### src/rtl/majority_voter_seq.sv
// Registered N-channel, W-bit bitwise majority voter with per-channel consecutive-mismatch fault tracking.
// Latency 1 cycle; no backpressure, a sample is accepted whenever IN_VALID is high.
module majority_voter_seq #(
  parameter int N         = 3,
  parameter int W         = 8,
  parameter int ERR_LIMIT = 4
) (
  input  logic           CLK,
  input  logic           RST_N,
  input  logic           IN_VALID,
  input  logic [N*W-1:0] IN_DATA,
  input  logic           MASK_EN,
  input  logic           CLR_FAULT,
  output logic           OUT_VALID,
  output logic [W-1:0]   OUT_DATA,
  output logic [N-1:0]   MISMATCH,
  output logic [N-1:0]   FAULT,
  output logic           ALL_FAULT
);

  localparam int CW = $clog2(ERR_LIMIT + 1);
  localparam int NW = $clog2(N + 1);

  typedef enum logic [1:0] {ST_OK, ST_SUSPECT, ST_FAULT} state_t;

  state_t        st_q  [N];
  state_t        st_d  [N];
  logic [CW-1:0] cnt_q [N];
  logic [CW-1:0] cnt_d [N];

  logic          out_valid_q, out_valid_d;
  logic [W-1:0]  out_data_q, out_data_d;
  logic [N-1:0]  mismatch_q, mismatch_d;
  logic [N-1:0]  fault_q, fault_d;

  logic [W-1:0]  voted;
  logic [N-1:0]  active;
  logic [N-1:0]  chan_mm;
  logic [NW-1:0] n_act;
  logic [NW-1:0] n_ones;

  // Ties (even active count, including zero) keep the previous output bit.
  always_comb begin
    active = MASK_EN ? ~fault_q : '1;
    voted  = out_data_q;
    n_act  = '0;
    n_ones = '0;
    for (int k = 0; k < N; k++) begin
      if (active[k]) n_act = n_act + NW'(1);
    end
    for (int b = 0; b < W; b++) begin
      n_ones = '0;
      for (int k = 0; k < N; k++) begin
        if (active[k] && IN_DATA[k*W+b]) n_ones = n_ones + NW'(1);
      end
      if (n_ones > (n_act - n_ones))      voted[b] = 1'b1;
      else if (n_ones < (n_act - n_ones)) voted[b] = 1'b0;
      else                                voted[b] = out_data_q[b];
    end
    for (int k = 0; k < N; k++) begin
      chan_mm[k] = (IN_DATA[k*W +: W] != voted);
    end
  end

  always_comb begin
    out_valid_d = IN_VALID;
    out_data_d  = IN_VALID ? voted   : out_data_q;
    mismatch_d  = IN_VALID ? chan_mm : mismatch_q;
    fault_d     = '0;
    for (int k = 0; k < N; k++) begin
      st_d[k]  = st_q[k];
      cnt_d[k] = cnt_q[k];
      if (CLR_FAULT) begin
        st_d[k]  = ST_OK;
        cnt_d[k] = '0;
      end else if (IN_VALID) begin
        case (st_q[k])
          ST_OK: begin
            if (chan_mm[k]) begin
              cnt_d[k] = CW'(1);
              st_d[k]  = (ERR_LIMIT == 1) ? ST_FAULT : ST_SUSPECT;
            end
          end
          ST_SUSPECT: begin
            if (!chan_mm[k]) begin
              st_d[k]  = ST_OK;
              cnt_d[k] = '0;
            end else begin
              cnt_d[k] = cnt_q[k] + CW'(1);
              if ((cnt_q[k] + CW'(1)) == CW'(ERR_LIMIT)) st_d[k] = ST_FAULT;
            end
          end
          default: ;  // FAULT is sticky with a frozen counter
        endcase
      end
      fault_d[k] = (st_d[k] == ST_FAULT);
    end
  end

  always_ff @(posedge CLK) begin
    if (!RST_N) begin
      out_valid_q <= 1'b0;
      out_data_q  <= '0;
      mismatch_q  <= '0;
      fault_q     <= '0;
      for (int k = 0; k < N; k++) begin
        st_q[k]  <= ST_OK;
        cnt_q[k] <= '0;
      end
    end else begin
      out_valid_q <= out_valid_d;
      out_data_q  <= out_data_d;
      mismatch_q  <= mismatch_d;
      fault_q     <= fault_d;
      for (int k = 0; k < N; k++) begin
        st_q[k]  <= st_d[k];
        cnt_q[k] <= cnt_d[k];
      end
    end
  end

  assign OUT_VALID = out_valid_q;
  assign OUT_DATA  = out_data_q;
  assign MISMATCH  = mismatch_q;
  assign FAULT     = fault_q;
  assign ALL_FAULT = &fault_q;

endmodule

### config.mk
export PLATFORM = asap7
export DESIGN_NAME = majority_voter_seq
export DESIGN_NICKNAME = d
export VERILOG_FILES = /design/src/rtl/majority_voter_seq.sv
export SDC_FILE = /design/constraint.sdc
export NUM_CORES = 1
export LEC_CHECK = 0
export ABC_AREA = 0
export BUFFER_PORTS_ARGS = -buffer_cell BUFx2_ASAP7_75t_R
export CAP_MARGIN = 20
export CORE_MARGIN = 1
export CORE_UTILIZATION = 60
export CORNER = TC
export CTS_CLUSTER_SIZE = 8
export DETAILED_ROUTE_END_ITERATION = 12
export HOLD_SLACK_MARGIN = 3.0
export PLACE_DENSITY_LB_ADDON = 0.3
export SLEW_MARGIN = 25
export SYNTH_ARGS = -nofsm -noshare
export SYNTH_HDL_FRONTEND = slang
export SYNTH_SLANG_ARGS = --single-unit
### constraint.sdc
# times in ps, capacitances in fF
create_clock -name CLK -period 950 [get_ports CLK]
set_clock_uncertainty 5 [all_clocks]
set_input_delay 0 -clock CLK [delete_from_list [all_inputs] [get_ports CLK]]
set_output_delay 0 -clock CLK [all_outputs]
set_load 10 [all_outputs]
==> results.yml, run 1 <==
cts:
  cts_tree: "done"
  clockBufferDepth: 2
  cts-root-buf: "BUFx2"
  clkSlewWorstSetupHoldPaths_ps: 31
  clock_sinks: 30
  htreeDepth: 2
  clk_latency_ps: 51
  post_cts_resized: 0
  numCtsBuffers: 5
yosys:
  synth.largest_area_cell: "DFFHQNx1"
  synthDistinctLibCells: 32
  synth_most_common_cell: "OA21x2"
  synth_top_area_share_pct: 21.4
  synth_compound_area_share_pct: 30.2
  syn_inst: 337
  syn_area_sq_um: 40.9
  yosys.area_share.simple_pct: 31.7
  synth-xor-area-share_pct: 2.82
  ys_seq_elements: 30
  synth.top_cells.by_area: "DFFHQNx1 21%, NOR3x1 11%, OA21x2 9.7%, OAI21x1 8.3%, AND3x1 5.8%"
  syn-num-nets: 366
  synth_flop_cell: "DFFHQNx1"
  yosysSeqAreaShare_pct: 21.4
  synthAdderAreaFrac_pct: 2.89
  yosys_warnings: 3
  synth_comb_area_leader: "simple AND/OR/NAND/NOR gates"
  syn_area_per_cell_sq_um: 0.121
  synth.cells.most_frequent: "39 x OA21x2, 33 x INVx1, 30 x DFFHQNx1"
  async_flop_share_pct: 0
final_layout:
  fin_area_sq_um: 43.8
  drive_gt1_share_pct: 38.7
  layout.nets: 390
  postLayoutCoreUtil_pct: 65.9
  area_delta_synth_final_pct: 7.24
  antennaDiodeCount: 0
power_and_ir_drop:
  power_density_nw_per_um2: 2230
  switchingPower_w: 0.0000331
  switching_share_pct: 33.8
  vdd_drop_max_mv: 0.591
  internal_power_w: 0.0000647
  seq_power_share_pct: 40.7
  leakage_nw: 35.1
  comb_power_share_pct: 32.7
  clkPwrFrac_pct: 26.6
setup_path:
  arrival_ps: 543
  cp-start-kind: "flop"
  r2r_cells: 9
  cp_max_fo: 13
  setup.worst_path.class: "reg2reg"
  cp-end-kind: "flop"
  required_ps: 984
global_routing:
  grt_overflow: 0
  grt_max_degree: 30
  grt_pass1_vias: 2868
  grt.total_usage_pct: 9.52
  grt_pass1_wl_mm: 1.27
placed_design:
  placed_area_sq_um: 42.9
  hpwl_microns: 577
  portBuffers: 44
  gp_congestion: 0.588
timing:
  fin_crit_sh_pct: 53.6
  setup_viol_count_final: 0
  fin_tns_setup_ps: 0
  hold_viol: 0
  rsz0062_at_grt: "no"
  max_slew_margin_pct: 53.8
  max_freq_mhz: 1960
  tightest_slew_ps: 148
  maxSlewViolCount: 0
  period_needed_ps: 509
  worst_hold_slack_ps: 10.1
floorplan:
  die_area_sq_um: 105
  coreArea_sq_um: 66.5
  num_io_pins: 45
  rows: 30
  initial_core_util_pct: 61.5
  die_x_microns: 10.3
  die_h_microns: 10.3
route:
  via_per_inst: 7.45
  antenna_left: 0
  avgRoutedWirePerCell_microns: 1.88
  drt-pass1-iter-count: 4
  vias: 3146
  drt_iter0_markers: 94
  routed_wirelength_microns: 792
  drc_errors: 0
status:
  status: "completed"
job:
  drv_cap: 0
worst_hold_path:
  hold_path_class: "in2reg"
  min_delay_path_depth: 4
==> timing repair <==
action / 4_1_cts / 5_1_grt
setup buffers: 0 / 0
endpoints found under the hold margin: 12 / 0
hold buffers: 3 / 0
==> registers in the layout, summed over array words and instances (netlist names) <==
name / cells
OUT_DATA: 8
OUT_VALID: 1
FAULT: 3
MISMATCH: 3
st_q: 6
cnt_q: 9
==> area by class of cell <==
class / instances / area (sq um)
repair buffers: 47 / 3.43
well taps: 60 / 1.75
flip-flops and latches: 30 / 8.75
clock buffers: 8 / 0.758
fillers: 368 / 22.6
multi-input cells: 243 / 27.6
inverters: 34 / 1.52
==> cells by family after synthesis <==
logic type	after synthesis
adder cells (fa/ha/maj)	9
flip-flops	30
AO/OA/AOI/OAI	107
buffers and inverters	64
AND/OR/NAND/NOR	120
XOR/XNOR	7
==> power groups by stage <==
stage	combinational (W)	sequential, W	clock, W
final	0.0000320	0.0000398	0.0000260
after floorplan	0.0000271	0.0000412	0
after detailed placement	0.0000315	0.0000414	0
after CTS	0.0000319	0.0000398	0.0000264
after global routing	0.0000331	0.0000399	0.0000275
after global placement	0.0000313	0.0000414	0
==> metal layers <==
layer  share of wire, %  wire length (microns)  track usage (%)
M7                    0                      0                0
M6                    0                      0                0
M5                  2.8                     22             2.65
M4                   13                    101             2.83
M3                   48                    378             18.5
M2                   36                    289             22.3
==> path summary, 6_finish.rpt <==
path	start	to	slack, ps
worst max register to register	FAULT[0]	cnt_q[0][4]	441
worst min-delay path	CLR_FAULT	st_q[0][2]	10
worst min register to register	st_q[0][5]	FAULT[2]	73
worst max-delay path	FAULT[0]	cnt_q[0][4]	441
==> stage by stage <==
stage / total power (W) / cells / worst slack [ps]
2_1_floorplan: 0.0000683 / 337 / 517
3_3_place_gp: 0.0000727 / 411 / 448
3_5_place_dp: 0.0000729 / 411 / 444
4_1_cts: 0.0000981 / 422 / 444
5_1_grt: 0.000101 / 422 / 425
6_report: 0.0000978 / 422 / 441
==> cells in the final DEF, fill, tap and decap left out, types with 2 or more instances in the layout <==
| master | synthesis | final |
|---|---|---|
| INVx1 | 33 | 33 |
| MAJx2 | 9 | 9 |
| OR3x1 | 7 | 7 |
| BUFx2 | 16 | 53 |
| AO221x1 | 8 | 8 |
| DFFHQNx1 | 30 | 30 |
| AND2x2 | 11 | 11 |
| OAI22x1 | 2 | 2 |
| AOI21x1 | 5 | 5 |
| AO32x2 | 3 | 3 |
| OA211x2 | 11 | 11 |
| OA31x2 | 3 | 3 |
| AO21x1 | 6 | 6 |
| NOR2x1 | 13 | 13 |
| OR4x1 | 18 | 18 |
| NOR3x1 | 27 | 27 |
| OA21x2 | 39 | 39 |
| NAND2x1 | 4 | 4 |
| AND3x1 | 27 | 27 |
| AND4x1 | 11 | 11 |
| OAI21x1 | 29 | 29 |
| XNOR2x2 | 4 | 4 |
==> critical path: stages, from the launching register on <==
cell and delay, ps:
DFFHQNx1 119, XOR2x1 48, XNOR2x2 47, NAND2x1 28, AO221x1 58, NOR3x1 29
OR4x1 42, OR4x1 65, NOR3x1 23, OA31x2 29
(Power assumes the default switching activity.)
==> inputs of run 2 (changes only) <==
Settings changed: CORE_UTILIZATION 60 to 53.
Clock period 950 ps to 430 ps, I/O delays scaled along.
==> run 2 against run 1 <==
Register-to-register slack worse by 440 ps. Critical endpoint is now cnt_q[0][7]. Setup slack worse by 440 ps. Largest power group unchanged. Combinational power rose by 140%. Core utilization decreased by 4.2 points. Highest routed layer unchanged.
==> results.yml, run 2 (same netlist as run 1, synthesis figures left out) <==
setup_path:
  cp-end-kind: "flop"
  setup.worst_path.class: "reg2reg"
  crit_start: "FAULT[1]"
  arrival_ps: 460
  cpMaxStageDelayCell: "DFFHQNx1"
  required_ps: 466
  r2r_cells: 10
  path_cells: "BUFx3 -> MAJx2 -> OR2x2 -> AND4x1 -> AO221x2 -> OA21x2 -> OR4x1 -> OR4x2 -> NOR3x1 -> OA31x2"
  r2r-end: "cnt_q[0][7]"
  critPathMaxStageDelay_ps: 64
  reg2reg_from: "FAULT[1]"
  cp-start-kind: "flop"
  r2r_setup_slack_ps: 6
  cp_max_fo: 7
  worst_setup_path_endpoint: "cnt_q[0][7]"
global_routing:
  grt_overflow: 0
  grt.total_usage_pct: 8.59
  grt_pass1_vias: 3013
  grt_max_degree: 30
  grt_pass1_wl_mm: 1.28
worst_hold_path:
  hold_path_class: "in2reg"
route:
  wl_m3_microns: 404
  drt_iter0_markers: 80
  via_per_inst: 7.25
  antenna_left: 0
  avgRoutedWirePerCell_microns: 1.86
  drt-pass1-iter-count: 3
  routed_wirelength_microns: 841
  wl_m2_microns: 324
  vias: 3270
  drc_errors: 0
  m4_length_microns: 89
final_layout:
  layout_common_cells: "51 x BUFx2, 39 x OA21x2, 32 x INVx1, 29 x DFFHQNx1, 29 x OAI21x1"
  drive_gt1_share_pct: 46.8
  layout_commonest_cell: "BUFx2"
  largest_reg_flops: 9
  antennaDiodeCount: 0
  largest-register: "cnt_q"
  fin_area_sq_um: 46.6
  final_cells: 451
  layout.nets: 416
  area_delta_synth_final_pct: 14.1
placed_design:
  portBuffers: 44
  placed_area_sq_um: 45.0
  hpwl_microns: 587
  dpl.cell_count: 437
  gp_congestion: 0.587
floorplan:
  num_io_pins: 45
  coreArea_sq_um: 75.6
  die_x_microns: 10.8
  die_h_microns: 10.8
  initial_core_util_pct: 54.1
  rows: 32
  die_area_sq_um: 116
timing:
  rsz0062_at_grt: "yes"
  setup_viol_count_final: 0
  fin_crit_sh_pct: 98.6
  tightest_slew_ps: 106
  hold_viol: 0
  period_needed_ps: 424
  max_freq_mhz: 2360
  maxSlewViolCount: 0
  max_slew_margin_pct: 66.9
power_and_ir_drop:
  switchingPower_w: 0.0000760
  vdd_drop_max_mv: 1.34
  power_w: 0.000212
  clkPwrFrac_pct: 22.4
  comb_power_share_pct: 36.1
  leakage_nw: 40.2
  seq_power_share_pct: 41.5
  internal_power_w: 0.000136
  switching_share_pct: 35.8
  power_density_nw_per_um2: 4550
cts:
  cts_tree: "done"
  clock_sinks: 30
  clockBufferDepth: 2
  htreeDepth: 2
  clk_latency_ps: 52
  numCtsBuffers: 5
  cts-root-buf: "BUFx2"
  clkSlewWorstSetupHoldPaths_ps: 31
status:
  status: "completed"
job:
  drv_cap: 0
run 2: cell types whose count changed in the layout (fill, tap and decap cells not counted), sizes merged:
cell	before	now
OR4	18	20
BUF	55	77
INV	34	35
run 2: power groups by stage:
| stage | registers, W | clock network (W) | logic (W) |
|---|---|---|---|
| global placement | 0.0000914 | 0 | 0.0000723 |
| finish | 0.0000880 | 0.0000475 | 0.0000766 |
| global route | 0.0000882 | 0.0000509 | 0.0000793 |
| detailed placement | 0.0000914 | 0 | 0.0000728 |
| CTS | 0.0000880 | 0.0000479 | 0.0000739 |
| floorplan | 0.0000911 | 0 | 0.0000598 |
run 2: worst max-delay path, delay by kind of cell (launching register included):
| family | cells | cell delay, ps |
|---|---|---|
| and+or+nand+nor | 5 | 176 |
| AOI/OAI and AO/OA | 3 | 109 |
| DFF | 1 | 64 |
| adders and majority gates | 1 | 30 |
| buffers and inverters | 1 | 27 |
run 2: worst min path at each step:
stage	from	end	slack, ps	cells after the start
after global placement	RST_N	OUT_VALID	43	2
after floorplan	RST_N	MISMATCH[2]	18	1
after CTS	IN_VALID	OUT_VALID	4	2
after global routing	IN_VALID	OUT_VALID	3	2
final	IN_VALID	OUT_VALID	5	2
after detailed placement	RST_N	OUT_VALID	44	2
run 2: area by class of cell:
cell class	count	area, sq um
clock inverter	1	0.0729
fill	427	28.9
inverter	34	1.53
multi-input combinational	245	28.2
sequential	30	8.76
timing repair buffer	71	5.69
clock buffer	6	0.481
tap	64	1.87
run 2: metal layers:
metal / part of all wire, % / GRT usage, %
M5: 2.6 / 2.19
M7: 0 / 0
M3: 48 / 17.7
M2: 39 / 19.0
M6: 0 / 0
M4: 11 / 2.60
run 2: metrics by stage:
step / worst slack, ps / util (%) / hold slack, ps / TNS [ps]
floorplan: 19.9 / - / 17.8 / 0
global route: -4.54 / 61.7 / 3.24 / -11.7
finish: 5.91 / 61.7 / 4.78 / 0
CTS: 1.42 / 60.6 / 3.96 / 0
global placement: -3.96 / 59.5 / 43.3 / -7.69
detailed placement: -9.76 / 59.5 / 43.7 / -34.3
run 2: what timing repair did:
| item | CTS | global route |
|---|---|---|
| gates cloned | 0 | 2 |
| endpoints found under the hold margin | 12 | 0 |
| pin swaps | 0 | 17 |
| hold buffers | 2 | 0 |
| endpoints found under the setup margin | 9 | 6 |
| gates resized for setup | 9 | 11 |
| setup buffers | 0 | 3 |
==> inputs of run 3 (changes only) <==
Settings changed: PLACE_DENSITY from default to 0.79, PLACE_DENSITY_LB_ADDON 0.3 to default.
==> run 3 against run 2 <==
Critical path depth is the same. Sequential power is essentially flat. Routed wire length grew 3.7%. Global-route usage grew 0.23 points. First-iteration DRC count shrank 21%. Setup slack lost 4.8 ps. Maximum frequency shrank 1.1%. Largest cell class unchanged.
==> results.yml, run 3 (same netlist as run 1, synthesis figures left out) <==
setup_path:
  cp-start-kind: "flop"
  required_ps: 464
  path_cells: "BUFx3 -> MAJx2 -> OR2x6 -> AND4x1 -> AO221x2 -> OA21x2 -> OR4x1 -> OR4x2 -> NOR3x1 -> OA31x2"
  crit_family: "simple AND/OR/NAND/NOR gates"
  critPathMaxStageDelay_ps: 68
  cp-end-kind: "flop"
  reg2reg_from: "FAULT[1]"
  r2r-end: "cnt_q[0][4]"
  cpMaxStageDelayCell: "DFFHQNx1"
  setup.worst_path.class: "reg2reg"
  crit_buf_inv: 1
  r2r_cells: 10
  r2r_setup_slack_ps: 1
  arrival_ps: 463
  cp_max_fo: 7
power_and_ir_drop:
  switchingPower_w: 0.0000776
  comb_power_share_pct: 37.6
  seq_power_share_pct: 40.5
  power_density_nw_per_um2: 4620
  leakage_nw: 40.2
  switching_share_pct: 35.7
  internal_power_w: 0.000140
  clkPwrFrac_pct: 21.9
  vdd_drop_max_mv: 1.49
final_layout:
  layout.nets: 422
  layout_commonest_cell: "BUFx2"
  largest-register: "cnt_q"
  layout_common_cells: "53 x BUFx2, 39 x OA21x2, 32 x INVx1, 30 x DFFHQNx1"
  drive_gt1_share_pct: 47.0
  final_cells: 458
  largest_reg_flops: 9
  multiInputGateArea_sq_um: 28.3
  area_delta_synth_final_pct: 15.1
  seqCellArea_sq_um: 8.75
  fillers: 392
  antennaDiodeCount: 0
cts:
  numCtsBuffers: 5
  clock_sinks: 30
  htreeDepth: 2
  cts-root-buf: "BUFx2"
  clockBufferDepth: 2
  cts_tree: "done"
  clkSlewWorstSetupHoldPaths_ps: 32
  clk_latency_ps: 52
route:
  antenna_left: 0
  drc_errors: 0
  drt_iter0_markers: 63
  avgRoutedWirePerCell_microns: 1.90
  via_per_inst: 7.36
  vias: 3369
  drt-pass1-iter-count: 4
  routed_wirelength_microns: 872
global_routing:
  grt.total_usage_pct: 8.82
  grt_max_degree: 30
  grt_pass1_vias: 3044
  grt_overflow: 0
  grt_pass1_wl_mm: 1.32
timing:
  tightest_slew_ps: 109
  max_slew_margin_pct: 66.0
  rsz0062_at_grt: "yes"
  hold_viol: 0
  max_freq_mhz: 2330
  maxSlewViolCount: 0
  fin_tns_setup_ps: 0
  period_needed_ps: 429
  setup_viol_count_final: 0
  fin_crit_sh_pct: 99.7
job:
  drv_cap: 0
floorplan:
  die_x_microns: 10.8
  die_h_microns: 10.8
  num_io_pins: 45
  die_area_sq_um: 116
  initial_core_util_pct: 54.1
  rows: 32
  coreArea_sq_um: 75.6
status:
  status: "completed"
placed_design:
  dpl.cell_count: 429
  gp_congestion: 0.615
  portBuffers: 44
  hpwl_microns: 601
worst_hold_path:
  min_delay_path_depth: 2
  hold_end: "OUT_VALID"
  hold_path_startpoint: "IN_VALID"
  hold_path_class: "in2reg"
## run 3: changes by cell type in the layout (fill, tap and decap cells not counted), sizes merged
cell	before	now
OR4	20	21
BUF	77	83
## run 3: layout make-up
| class | count | share of cell area [%] |
|---|---|---|
| clock buffers | 7 | 1.08 |
| clock inverters | 1 | 0.155 |
| inverters | 34 | 3.25 |
| multi-input cells | 246 | 60.2 |
| flip-flops and latches | 30 | 18.6 |
| well taps | 64 | 3.97 |
| repair buffers | 76 | 12.8 |
## run 3: repair_timing
item / CTS / global route
pin swaps: 0 / 25
cloned: 0 / 3
endpoints found under the hold margin: 12 / 0
endpoints found under the setup margin: 12 / 10
setup buffers: 0 / 16
resized for setup: 10 / 7
hold buffers: 2 / 0
## run 3: per-layer routing
layer	wire [microns]	share of wire, %	GRT usage, %	vias up
M1	-	-	-	1336
M2	308	35	18.7	1774
M3	426	49	18.3	223
M4	106	12	2.42	36
M5	31	3.6	3.26	0
M6	0	0	0	0
M7	0	0	0	-
## run 3: per-stage QoR
| stage | worst slack, ps | hold WS, ps | total power, W | util, % | cell area (sq um) |
|---|---|---|---|---|---|
| after floorplan | 19.9 | 17.8 | 0.000151 | - | 40.9 |
| after global placement | -6.22 | 43.4 | 0.000164 | 58.5 | 44.2 |
| after global routing | -3.58 | 3.69 | 0.000223 | 62.2 | 47.0 |
| after CTS | 2.02 | 3.16 | 0.000210 | 59.7 | 45.1 |
| final | 1.13 | 5.14 | 0.000217 | 62.2 | 47.0 |
| after detailed placement | -12.9 | 43.1 | 0.000164 | 58.5 | 44.2 |
## run 3: power groups by stage
stage	Combinational (W)	Sequential, W	Clock, W
2_1_floorplan	0.0000598	0.0000911	0
3_3_place_gp	0.0000721	0.0000914	0
3_5_place_dp	0.0000726	0.0000915	0
4_1_cts	0.0000737	0.0000880	0.0000484
5_1_grt	0.0000846	0.0000882	0.0000506
6_report	0.0000816	0.0000880	0.0000477
## run 3: how the worst max path moves through the flow
| stage | endpoint | start | depth (start not counted) | slack, ps |
|---|---|---|---|---|
| 6_report | cnt_q[0][4] | FAULT[1] | 10 | 1 |
| 5_1_grt | cnt_q[0][1] | FAULT[0] | 10 | -4 |
| 3_5_place_dp | cnt_q[0][4] | FAULT[0] | 9 | -13 |
| 4_1_cts | cnt_q[0][4] | FAULT[0] | 9 | 2 |
| 2_1_floorplan | cnt_q[0][7] | FAULT[2] | 11 | 20 |
| 3_3_place_gp | cnt_q[0][4] | FAULT[0] | 9 | -6 |
